File: src/rtl/alu_dispatch.sv
// Single-transaction ALU dispatcher: pops one operand word from FIFO_IN,
// computes ADD/SUB/AND/XOR and pushes {id, result} into FIFO_OUT.
module alu_dispatch #(
  parameter int DATA_SIZE      = 16,
  parameter int ID_SIZE        = 8,
  parameter int OPERATION_SIZE = 2,
  localparam int FIFO_IN_WIDTH  = 2 * DATA_SIZE + ID_SIZE + OPERATION_SIZE,
  localparam int FIFO_OUT_WIDTH = ID_SIZE + DATA_SIZE + 1
) (
  input  logic                      clk,
  input  logic                      rst,
  input  logic [FIFO_IN_WIDTH-1:0]  fifo_in_data,
  input  logic                      fifo_in_empty,
  output logic                      fifo_in_r_en,
  input  logic                      fifo_out_full,
  output logic                      fifo_out_w_en,
  output logic [FIFO_OUT_WIDTH-1:0] fifo_out_wdata,
  output logic                      busy,
  output logic [15:0]               done_count
);

  localparam logic [2:0] StIdle    = 3'd0;
  localparam logic [2:0] StRead    = 3'd1;
  localparam logic [2:0] StCapture = 3'd2;
  localparam logic [2:0] StExec    = 3'd3;
  localparam logic [2:0] StWrite   = 3'd4;

  localparam int IdLsb = OPERATION_SIZE;
  localparam int ALsb  = OPERATION_SIZE + ID_SIZE;
  localparam int BLsb  = OPERATION_SIZE + ID_SIZE + DATA_SIZE;

  logic [2:0]                state_q, state_d;
  logic [OPERATION_SIZE-1:0] op_q;
  logic [ID_SIZE-1:0]        id_q;
  logic [DATA_SIZE-1:0]      a_q, b_q;
  logic [DATA_SIZE:0]        result_q, result_d;
  logic [15:0]               done_count_q;
  logic                      push;

  always_comb begin
    state_d = state_q;
    unique case (state_q)
      StIdle:    if (!fifo_in_empty) state_d = StRead;
      StRead:    state_d = StCapture;
      StCapture: state_d = StExec;
      StExec:    state_d = StWrite;
      StWrite:   if (!fifo_out_full) state_d = StIdle;
      default:   state_d = StIdle;
    endcase
  end

  // Carry / borrow fall out of the extra MSB on the zero-extended operands.
  always_comb begin
    result_d = '0;
    case (op_q)
      OPERATION_SIZE'(0): result_d = {1'b0, a_q} + {1'b0, b_q};
      OPERATION_SIZE'(1): result_d = {1'b0, a_q} - {1'b0, b_q};
      OPERATION_SIZE'(2): result_d = {1'b0, a_q & b_q};
      OPERATION_SIZE'(3): result_d = {1'b0, a_q ^ b_q};
      default:            result_d = '0;
    endcase
  end

  assign push = (state_q == StWrite) && !fifo_out_full;

  always_ff @(posedge clk) begin
    if (rst) begin
      state_q      <= StIdle;
      op_q         <= '0;
      id_q         <= '0;
      a_q          <= '0;
      b_q          <= '0;
      result_q     <= '0;
      done_count_q <= '0;
    end else begin
      state_q <= state_d;
      // Read data is valid the cycle after the pop strobe, i.e. during CAPTURE.
      if (state_q == StCapture) begin
        op_q <= fifo_in_data[OPERATION_SIZE-1:0];
        id_q <= fifo_in_data[IdLsb +: ID_SIZE];
        a_q  <= fifo_in_data[ALsb +: DATA_SIZE];
        b_q  <= fifo_in_data[BLsb +: DATA_SIZE];
      end
      if (state_q == StExec) result_q <= result_d;
      if (push) done_count_q <= done_count_q + 16'd1;
    end
  end

  assign fifo_in_r_en   = (state_q == StRead);
  assign fifo_out_w_en  = push;
  assign fifo_out_wdata = {id_q, result_q};
  assign busy           = (state_q != StIdle);
  assign done_count     = done_count_q;

endmodule
File: config.mk
export PLATFORM = ihp-sg13g2
export DESIGN_NAME = alu_dispatch
export DESIGN_NICKNAME = d
export VERILOG_FILES = /design/src/rtl/alu_dispatch.sv
export SDC_FILE = /design/constraint.sdc
export NUM_CORES = 1
export LEC_CHECK = 0
export BUFFER_PORTS_ARGS = -buffer_cell sg13g2_buf_2
export CORE_MARGIN = 20
export CORE_UTILIZATION = 53
export CTS_CLUSTER_DIAMETER = 60
export DETAILED_ROUTE_END_ITERATION = 6
export MAX_ROUTING_LAYER = Metal4
export PLACE_DENSITY = 0.88
export SLEW_MARGIN = 40
export SYNTH_ARGS = -nofsm -noshare
export SYNTH_HDL_FRONTEND = slang
export SYNTH_SLANG_ARGS = --single-unit
File: constraint.sdc
create_clock -name clk -period 1.9 [get_ports clk]
set_input_delay 0.285 -clock clk [delete_from_list [all_inputs] [get_ports clk]]
set_output_delay 0.285 -clock clk [all_outputs]
set_load 0.01 [all_outputs]
==> flow_metrics.tcl, run 1 <==
set metrics [dict create \
    outcome "finished, violations left" \
    violations "fanout limit, setup timing" \
    synthesis.area_um2 10000 \
    path_max_fanout 6 \
    cts_root_buffer "buf_4" \
    setup_viol_count_final 8 \
    leakage_nw 412 \
    r2r_cells 13 \
    ys_seq_area_share_pct 38.2 \
    final_area_um2 12700 \
    viasPerCell 5.79 \
    nWellTaps 0 \
    ant_nets 0 \
    yosysTopAreaCell "dfrbpq_1" \
    drtPass1Iterations 4 \
    cts_buffer_depth 2 \
    grt_pass1_vias 5760 \
    powerDensity_nw_per_um2 401 \
    synth_cell_type_count 38 \
    areaGrowthSynthToFinish_pct 27.1 \
    tightest_slew_ps 347 \
    synth_seq_cells 78 \
    overflow 0 \
    grt_usage_pct 13.6 \
    first_iter_violations 411 \
    initial_core_util_pct 55.3 \
    synthFlopType "dfrbpq_1" \
    layout_min_cycle_time_ps 2100 \
    endpoint_kind "register" \
    synthTopCellsByArea "dfrbpq_1 38%, nand2_1 9.5%, a21oi_1 8.7%" \
    dp_hpwl_um 17600 \
    maxCapViolCount 0 \
    finalWorstSetupSlack_ps -196 \
    final_nets 1067 \
    pin_count 90 \
    drive_gt1_share_pct 17.6 \
    die_area_um2 31500 \
    cts_tree "done" \
    finalSetupTns_ps -1030 \
    placeableCoreArea_um2 18100 \
    num_rows 35 \
    crit_path_start_kind "register" \
    htree_num_levels 4 \
    cts_buffers 17 \
    vias 5907 \
    gp_congestion 0.685 \
    place_area_um2 11900 \
    min_delay_path_depth 3 \
    skew_ps 6.68 \
    fp.dieH_um 177 \
    relSlewSlack_pct 86.1 \
    vdd_drop_max_uv 5630 \
    dieWidth_um 177 \
    grt_max_degree 17 \
    fin_util_pct 70.3 \
    required_ps 2110 \
    routedWlPerCell_um 22.9 \
    hold_class "primary input to register" \
    period_share_pct 110 \
    fmax_ghz 0.477 \
    port_buffers 89 \
    routed_wl_um 23300 \
    drv_slew 0 \
    avgSynthCellArea_um2 13.7 \
    yosys_warnings 1 \
    grt_setup_unrepaired "yes" \
    remaining_drc_errors 0 \
    crit_type "register to register" \
    clock_latency_ps 340 \
    synth_top_area_share_pct 38.2 \
    hold_viol_final 0 \
    ctsHoldBuffers 0 \
    worstPathArrival_ps 2310 \
    syn-instance-count 733 \
    drv_fanout 1 \
    grt_pass1_wl_um 35900 \
    clock-sinks 78 \
    diodes 0 \
    clkTransAtPathRegs_ps 40 \
    antenna_found_initial 0 \
]
## metrics by stage
| stage | hold slack [ps] | setup slack, ps | total power, mW | instances |
|---|---|---|---|---|
| 5_1_grt | 93.6 | -335 | 5.32 | 1021 |
| 3_5_place_dp | 275 | -159 | 3.83 | 975 |
| 4_1_cts | 104 | -123 | 4.97 | 1003 |
| 3_3_place_gp | 271 | -131 | 3.79 | 975 |
| 6_report | 119 | -196 | 5.10 | 1021 |
| 2_1_floorplan | 287 | -13.2 | 3.42 | 810 |
## layout make-up
cell class	instances	area, µm²
Multi-Input combinational cell	565	5660
Fill cell	866	5380
Sequential cell	78	3830
Timing Repair Buffer	261	2160
Tie cell	78	566
Clock buffer	17	392
Inverter	20	111
Clock inverter	2	10.9
## cells in the final DEF, fill, tap and decap left out, types with 2 or more instances in the layout
| master | instances |
|---|---|
| nand2_1 | 129 |
| buf_2 | 104 |
| nor3_2 | 7 |
| or2_1 | 9 |
| or4_1 | 2 |
| and3_2 | 2 |
| and2_1 | 9 |
| dfrbpq_2 | 4 |
| nand3_1 | 22 |
| nor2b_1 | 8 |
| tiehi | 78 |
| inv_1 | 21 |
| nor3_1 | 17 |
| a21oi_1 | 86 |
| xnor2_1 | 43 |
| nor4_1 | 4 |
| o21ai_1 | 47 |
| dfrbpq_1 | 74 |
| buf_4 | 2 |
| buf_8 | 20 |
| nor2_1 | 55 |
| a21o_1 | 7 |
| nor4_2 | 6 |
| a221oi_1 | 14 |
| a21oi_2 | 15 |
| nand4_1 | 5 |
| a22oi_1 | 12 |
| buf_1 | 152 |
| mux2_1 | 6 |
| nand2_2 | 4 |
| nor2_2 | 11 |
| nand2b_1 | 7 |
| nand3b_1 | 9 |
| xor2_1 | 22 |
## cells in the mapped netlist, drive strengths merged, types with 12 or more instances
| cell type | count |
|---|---|
| dfrbpq | 78 |
| buf | 69 |
| inv | 20 |
| nor3 | 24 |
| xnor2 | 43 |
| o21ai | 47 |
| a221oi | 14 |
| a21oi | 101 |
| xor2 | 22 |
| a22oi | 12 |
| nand3 | 22 |
| nand2 | 133 |
| nor2 | 66 |
## flip-flops by register name (all words and copies together), names as in the netlist
signal	count
a_q	16
op_q	2
done_count	16
result_q	17
id_q	8
state_q	3
b_q	16
## worst max-delay path, stage by stage, from the launching register on
cell      delay [ps]
dfrbpq_2         200
nor4_2           210
buf_2            150
nand2_2           70
o21ai_1          140
xor2_1           230
buf_1            130
nor4_2            50
nor3_2           160
a21oi_2          140
a21oi_2          150
nand3_1          130
a221oi_1         150
a21oi_1           60
## path summary, 6_finish.rpt
path                          from  slack [ps]            to
hold reg to reg       result_q[10]         280  result_q[10]
setup reg to reg            b_q[2]        -200  result_q[16]
hold / removal    fifo_in_data[13]         120        a_q[3]
setup / recovery            b_q[2]        -200  result_q[16]
## routing by layer
layer | up-vias | GRT usage, % | routed length (µm)
Metal1 | 3033 | - | -
Metal2 | 2630 | 24.5 | 11700
Metal3 | 244 | 15.7 | 10300
Metal4 | 0 | 0 | 1340
Metal5 | - | - | 0
## kinds of logic after synthesis
group | share of synthesized area, %
AO/OA/AOI/OAI | 18.0
XOR/XNOR | 9.43
buffers and inverters | 7.01
flip-flops | 38.2
multiplexers | 1.09
other | 0.0725
AND/OR/NAND/NOR | 26.2
## timing repair
| action | 4_1_cts | 5_1_grt |
|---|---|---|
| gates resized for setup | 12 | 36 |
| pin swaps | 21 | 44 |
| setup endpoints to repair | 12 | 15 |
| setup buffers | 9 | 19 |
## report_power, final
part	switching [mW]	internal, mW
registers	0.0579	2.33
logic	0.883	0.728
clock network	0.461	0.638
total	1.40	3.69
(Power assumes the default switching activity.)
==> inputs of run 2 (changes only) <==
--- a/config.mk
+++ b/config.mk
@@ -10,6 +10,7 @@
 export CORE_UTILIZATION = 53
 export CTS_CLUSTER_DIAMETER = 60
 export DETAILED_ROUTE_END_ITERATION = 6
+export GPL_TIMING_DRIVEN = 0
 export MAX_ROUTING_LAYER = Metal4
 export PLACE_DENSITY = 0.88
 export SLEW_MARGIN = 40
==> run 2 against run 1 <==
The flow still finishes with violations (fanout limit, setup timing). Wire length increased by 29%. Non-clock buffer count is 37 higher. Global-route usage grew 2.8 points. Critical path type unchanged. Register-to-register slack worse by 300 ps. Power up 5.8%. Count of clock-buffer cells in the layout is the same. Critical path depth grew 2. Clock power is essentially flat.
==> flow_metrics.tcl, run 2 (synthesis gave the netlist of run 1 again) <==
set metrics [dict create \
    outcome "finished, violations left" \
    violations "fanout limit, setup timing" \
    p_sw_mw 1.59 \
    top_register "result_q" \
    holdCritStartpoint "fifo_in_data[13]" \
    mostFrequentLayoutCells "165 x buf_1, 129 x nand2_1, 109 x buf_2" \
    vdd_drop_max_uv 6910 \
    grt_pass1_vias 6190 \
    clkTransAtPathRegs_ps 40 \
    routedWlPerCell_um 28.4 \
    cts_root_buffer "buf_4" \
    wl_metal2_um 13000 \
    finalWorstSetupSlack_ps -493 \
    pin_count 90 \
    period_share_pct 126 \
    final_nets 1104 \
    mostFrequentLayoutCell "buf_1" \
    cts_buffers 17 \
    p_int_mw 3.80 \
    fillers 781 \
    skew_ps 4.57 \
    die_area_um2 31500 \
    hold-path-endpoint "a_q[3]" \
    path_buf_inv 3 \
    setup_viol_count_final 13 \
    htree_num_levels 4 \
    metal3_length_um 12400 \
    reg2reg_slack_ps -490 \
    diodes 0 \
    areaGrowthSynthToFinish_pct 33.4 \
    path_max_fanout 8 \
    fmax_ghz 0.418 \
    fin_util_pct 73.8 \
    ant_nets 0 \
    first_iter_violations 697 \
    powerDensity_nw_per_um2 403 \
    drv_slew 0 \
    p_comb_share_pct 35.3 \
    worstPathArrival_ps 2610 \
    overflow 0 \
    largest_reg_flops 17 \
    grt_usage_pct 16.4 \
    hold_class "primary input to register" \
    r2r_cells 15 \
    relSlewSlack_pct 87.7 \
    port_buffers 88 \
    gp_congestion 0.685 \
    num_rows 35 \
    leakage_nw 392 \
    clock-sinks 78 \
    viasPerCell 6.50 \
    endpoint_kind "register" \
    remaining_drc_errors 0 \
    dpl_worst_slack_ps -584 \
    crit_type "register to register" \
    seq_power_share_pct 43.9 \
    rr_startpoint "b_q[6]" \
    grt_max_degree 17 \
    grt_setup_unrepaired "yes" \
    dieWidth_um 177 \
    drv_fanout 1 \
    crit_path_start_kind "register" \
    cts_tree "done" \
    routed_wl_um 30000 \
    required_ps 2110 \
    vias 6874 \
    nWellTaps 0 \
    r2r_end "result_q[11]" \
    min_delay_path_depth 3 \
    initial_core_util_pct 55.3 \
    drive_gt1_share_pct 20.1 \
    grt_pass1_wl_um 41800 \
    maxCapViolCount 0 \
    cpPeakStageDelay_ps 210 \
    tightest_slew_ps 309 \
    slowest_stage "nand3_1" \
    layout_min_cycle_time_ps 2390 \
    finalPower_mw 5.39 \
    power.clock.fraction_pct 20.8 \
    cts_buffer_depth 2 \
    wl_metal4_um 4570 \
    hold_viol_final 0 \
    antenna_found_initial 0 \
    cp_top_family "simple AND/OR/NAND/NOR gates" \
    p_sw_share_pct 29.5 \
    placeableCoreArea_um2 18100 \
    ctsHoldBuffers 0 \
    dp_hpwl_um 18800 \
    crit_chain "buf_1 > buf_2 > nor4_2 > a21oi_2 > xnor2_1 > a22oi_1 > a21oi_2 > buf_1 > nor4_2 > nor3_2 > nand3_1 > xnor2_1 > a21oi_1 > o21ai_1 > nor2b_1" \
    clock_latency_ps 340 \
    drtPass1Iterations 5 \
    fp.dieH_um 177 \
]
-- run 2: cell types whose count changed in the layout (fill, tap and decap cells not counted), sizes merged --
cell | before | now
buf | 278 | 315
-- run 2: power groups by stage --
stage                     Clock [mW]  Sequential [mW]  Combinational, mW
after floorplan                    0             2.37               1.05
after global placement             0             2.38               1.30
after detailed placement           0             2.38               1.36
after CTS                       1.13             2.36               1.63
after global routing            1.19             2.37               2.00
final                           1.12             2.37               1.90
-- run 2: worst max path at each step --
| stage | start | endpoint | slack [ps] | cells after the start |
|---|---|---|---|---|
| finish | b_q[6] | result_q[11] | -490 | 15 |
| global route | b_q[6] | result_q[11] | -550 | 15 |
| CTS | b_q[1] | result_q[16] | -230 | 15 |
| detailed placement | op_q[0] | result_q[4] | -580 | 16 |
| global placement | b_q[3] | result_q[13] | -350 | 13 |
| floorplan | b_q[3] | result_q[13] | -10 | 13 |
-- run 2: layout make-up --
type                    instances  area, µm²  share of cell area (%)
plain buffers                  63        619                    4.63
clock buffers                  17        392                    2.93
clock inverters                 2       10.9                  0.0815
inverters                      20        116                   0.869
multi-input cells             565       5660                    42.4
flip-flops and latches         78       3840                    28.7
tie cells                      78        566                    4.24
repair buffers                235       2150                    16.1
-- run 2: repair_timing --
| action | CTS | global route |
|---|---|---|
| setup endpoints to repair | 20 | 17 |
| setup buffers | 81 | 33 |
| gates resized for setup | 69 | 37 |
| pin swaps | 57 | 42 |
-- run 2: worst register-to-register path, stage by stage, from the launching register on --
cell and delay [ps]:
dfrbpq_1 200, buf_1 130, buf_2 160, nor4_2 180
a21oi_2 120, xnor2_1 140, a22oi_1 130, a21oi_2 130
buf_1 120, nor4_2 60, nor3_2 190, nand3_1 210
xnor2_1 160, a21oi_1 120, o21ai_1 120, nor2b_1 110
-- run 2: layer usage --
layer   track usage [%]  vias up  share of wire, %
Metal1                -     3108                 -
Metal2             29.3     3078                43
Metal3             17.5      688                41
Metal4             2.31        0                15
Metal5                -        -                 0
-- run 2: stage by stage --
stage | std cells | hold WS, ps | setup TNS (ps) | cell area [µm²]
final | 1058 | 114 | -3910 | 13400
after global routing | 1058 | 82.5 | -5110 | 13400
after CTS | 1035 | 101 | -1580 | 13000
after detailed placement | 941 | 276 | -7150 | 11700
after global placement | 898 | 273 | -2760 | 11400
after floorplan | 810 | 287 | -15.0 | 10600
==> inputs of run 3 (changes only) <==
--- a/config.mk
+++ b/config.mk
@@ -5,9 +5,11 @@
 export SDC_FILE = /design/constraint.sdc
 export NUM_CORES = 1
 export LEC_CHECK = 0
+export ABC_CLOCK_PERIOD_IN_PS = 1900
 export BUFFER_PORTS_ARGS = -buffer_cell sg13g2_buf_2
 export CORE_MARGIN = 20
 export CORE_UTILIZATION = 53
+export CTS_BUF_LIST = sg13g2_buf_16
 export CTS_CLUSTER_DIAMETER = 60
 export DETAILED_ROUTE_END_ITERATION = 6
 export GPL_TIMING_DRIVEN = 0
==> run 3 against run 2 <==
The run still ends with fanout limit, setup timing unresolved. Fmax is 4.3% higher. Critical path depth is the same. Largest power group unchanged. Clock power increased by 68%. Global-route usage down 0.97 points. Combinational power shrank 8%. Clock skew hardly changed. Sequential power about the same. Register-to-register slack better by 99 ps. Setup slack better by 99 ps. Worst hold slack gained 130 ps.
==> flow_metrics.tcl, run 3 (synthesis gave the netlist of run 1 again) <==
set metrics [dict create \
    multiInputGateArea_um2 5640 \
    ant_nets 0 \
    setup_viol_count_final 13 \
    cts_root_buffer "buf_16" \
    port_buffers 88 \
    min_delay_path_depth 3 \
    mostFrequentLayoutCell "buf_1" \
    top_register "result_q" \
    ctsHoldBuffers 0 \
    layout_min_cycle_time_ps 2290 \
    cts_buffers 17 \
    hold_class "primary input to register" \
    p_int_mw 4.40 \
    routed_wl_um 28300 \
    powerDensity_nw_per_um2 444 \
    pin_count 90 \
    first_iter_violations 588 \
    final_nets 1085 \
    areaGrowthSynthToFinish_pct 34.9 \
    grt_max_degree 17 \
    dp_hpwl_um 18800 \
    seq_power_share_pct 39.6 \
    power.clock.fraction_pct 31.3 \
    fmax_ghz 0.436 \
    endpoint_kind "register" \
    cts_tree "done" \
    holdCritStartpoint "fifo_in_data[5]" \
    cts_buffer_depth 2 \
    r2r_cells 15 \
    relSlewSlack_pct 86.5 \
    reg2reg_slack_ps -390 \
    hold-path-endpoint "id_q[3]" \
    crit_type "register to register" \
    period_share_pct 121 \
    fp.dieH_um 177 \
    skew_ps 4.12 \
    overflow 0 \
    placeableCoreArea_um2 18100 \
    drv_slew 0 \
    p_sw_share_pct 26.6 \
    nWellTaps 0 \
    r2r_end "result_q[16]" \
    grt_pass1_wl_um 39600 \
    path_max_fanout 8 \
    violations "fanout limit, setup timing" \
    clkTransAtPathRegs_ps 20 \
    drive_gt1_share_pct 19.7 \
    worstPathArrival_ps 2380 \
    maxCapViolCount 0 \
    htree_num_levels 4 \
    tightest_slew_ps 339 \
    startpoint "b_q[4]" \
    initial_core_util_pct 55.3 \
    dieWidth_um 177 \
    num_rows 35 \
    fillers 765 \
    gp_congestion 0.685 \
    finalWorstSetupSlack_ps -394 \
    vdd_drop_max_uv 5680 \
    p_sw_mw 1.59 \
    fin_util_pct 74.6 \
    die_area_um2 31500 \
    p_comb_share_pct 29.1 \
    rr_startpoint "b_q[4]" \
    clock-sinks 78 \
    routedWlPerCell_um 27.2 \
    leakage_nw 391 \
    finalSetupTns_ps -2930 \
    mostFrequentLayoutCells "149 x buf_1, 127 x nand2_1, 108 x buf_2" \
    outcome "finished, violations left" \
    layout.area.seq_um2 3840 \
    drv_fanout 1 \
    hold_viol_final 0 \
    diodes 0 \
    vias 6478 \
    required_ps 1990 \
    clock_latency_ps 210 \
    grt_usage_pct 15.5 \
    antenna_found_initial 0 \
    drtPass1Iterations 4 \
    largest_reg_flops 17 \
    grt_setup_unrepaired "yes" \
    grt_pass1_vias 5867 \
    viasPerCell 6.23 \
    crit_path_start_kind "register" \
    remaining_drc_errors 0 \
]
run 3: changes by cell type in the layout (fill, tap and decap cells not counted), sizes merged:
cell	previous run	this run
buf	315	296
run 3: critical path: stages (launching register included):
cell	delay, ps
dfrbpq_1	250
buf_8	120
buf_4	120
inv_2	90
xnor2_1	130
a22oi_1	150
nand4_1	170
o21ai_1	200
a21o_2	190
a21oi_1	90
a221oi_1	200
a21oi_2	100
buf_1	90
and2_1	70
a221oi_1	130
a21oi_1	80
run 3: worst max path at each step:
stage / to / slack [ps] / depth (start not counted)
floorplan: result_q[13] / -10 / 13
global placement: result_q[13] / -350 / 13
detailed placement: result_q[4] / -580 / 16
CTS: result_q[14] / -230 / 16
global route: result_q[16] / -450 / 17
finish: result_q[16] / -390 / 15
run 3: area by class of cell:
cell class / count / share of cell area, %
Buffer: 65 / 4.70
Clock inverter: 2 / 0.0806
Tie cell: 78 / 4.19
Multi-Input combinational cell: 565 / 41.8
Sequential cell: 78 / 28.4
Clock buffer: 17 / 5.71
Timing Repair Buffer: 214 / 14.3
Inverter: 20 / 0.847
run 3: metal layers:
metal | track usage (%) | routed length (µm)
Metal4 | 0.929 | 3330
Metal2 | 28.0 | 13400
Metal5 | - | 0
Metal3 | 17.1 | 11600
run 3: through the flow:
| step | instance area [µm²] | power, mW | instances | hold WS [ps] | worst slack (ps) |
|---|---|---|---|---|---|
| 2_1_floorplan | 10600 | 3.42 | 810 | 287 | -13.2 |
| 3_3_place_gp | 11400 | 3.67 | 898 | 273 | -350 |
| 3_5_place_dp | 11700 | 3.74 | 941 | 276 | -584 |
| 4_1_cts | 13100 | 5.78 | 1008 | 226 | -232 |
| 5_1_grt | 13500 | 6.18 | 1039 | 228 | -454 |
| 6_report | 13500 | 5.99 | 1039 | 243 | -394 |
run 3: repair_timing:
action / 4_1_cts / 5_1_grt
endpoints found under the setup margin: 20 / 19
pin swaps: 51 / 51
endpoints found under the hold margin: 0 / 0
setup buffers: 49 / 36
gates resized for setup: 57 / 32
run 3: power by group through the flow:
stage / combinational, mW / clock (mW) / sequential [mW]
floorplan: 1.05 / 0 / 2.37
global placement: 1.30 / 0 / 2.38
detailed placement: 1.36 / 0 / 2.38
CTS: 1.54 / 1.88 / 2.36
global route: 1.86 / 1.94 / 2.38
finish: 1.74 / 1.88 / 2.37
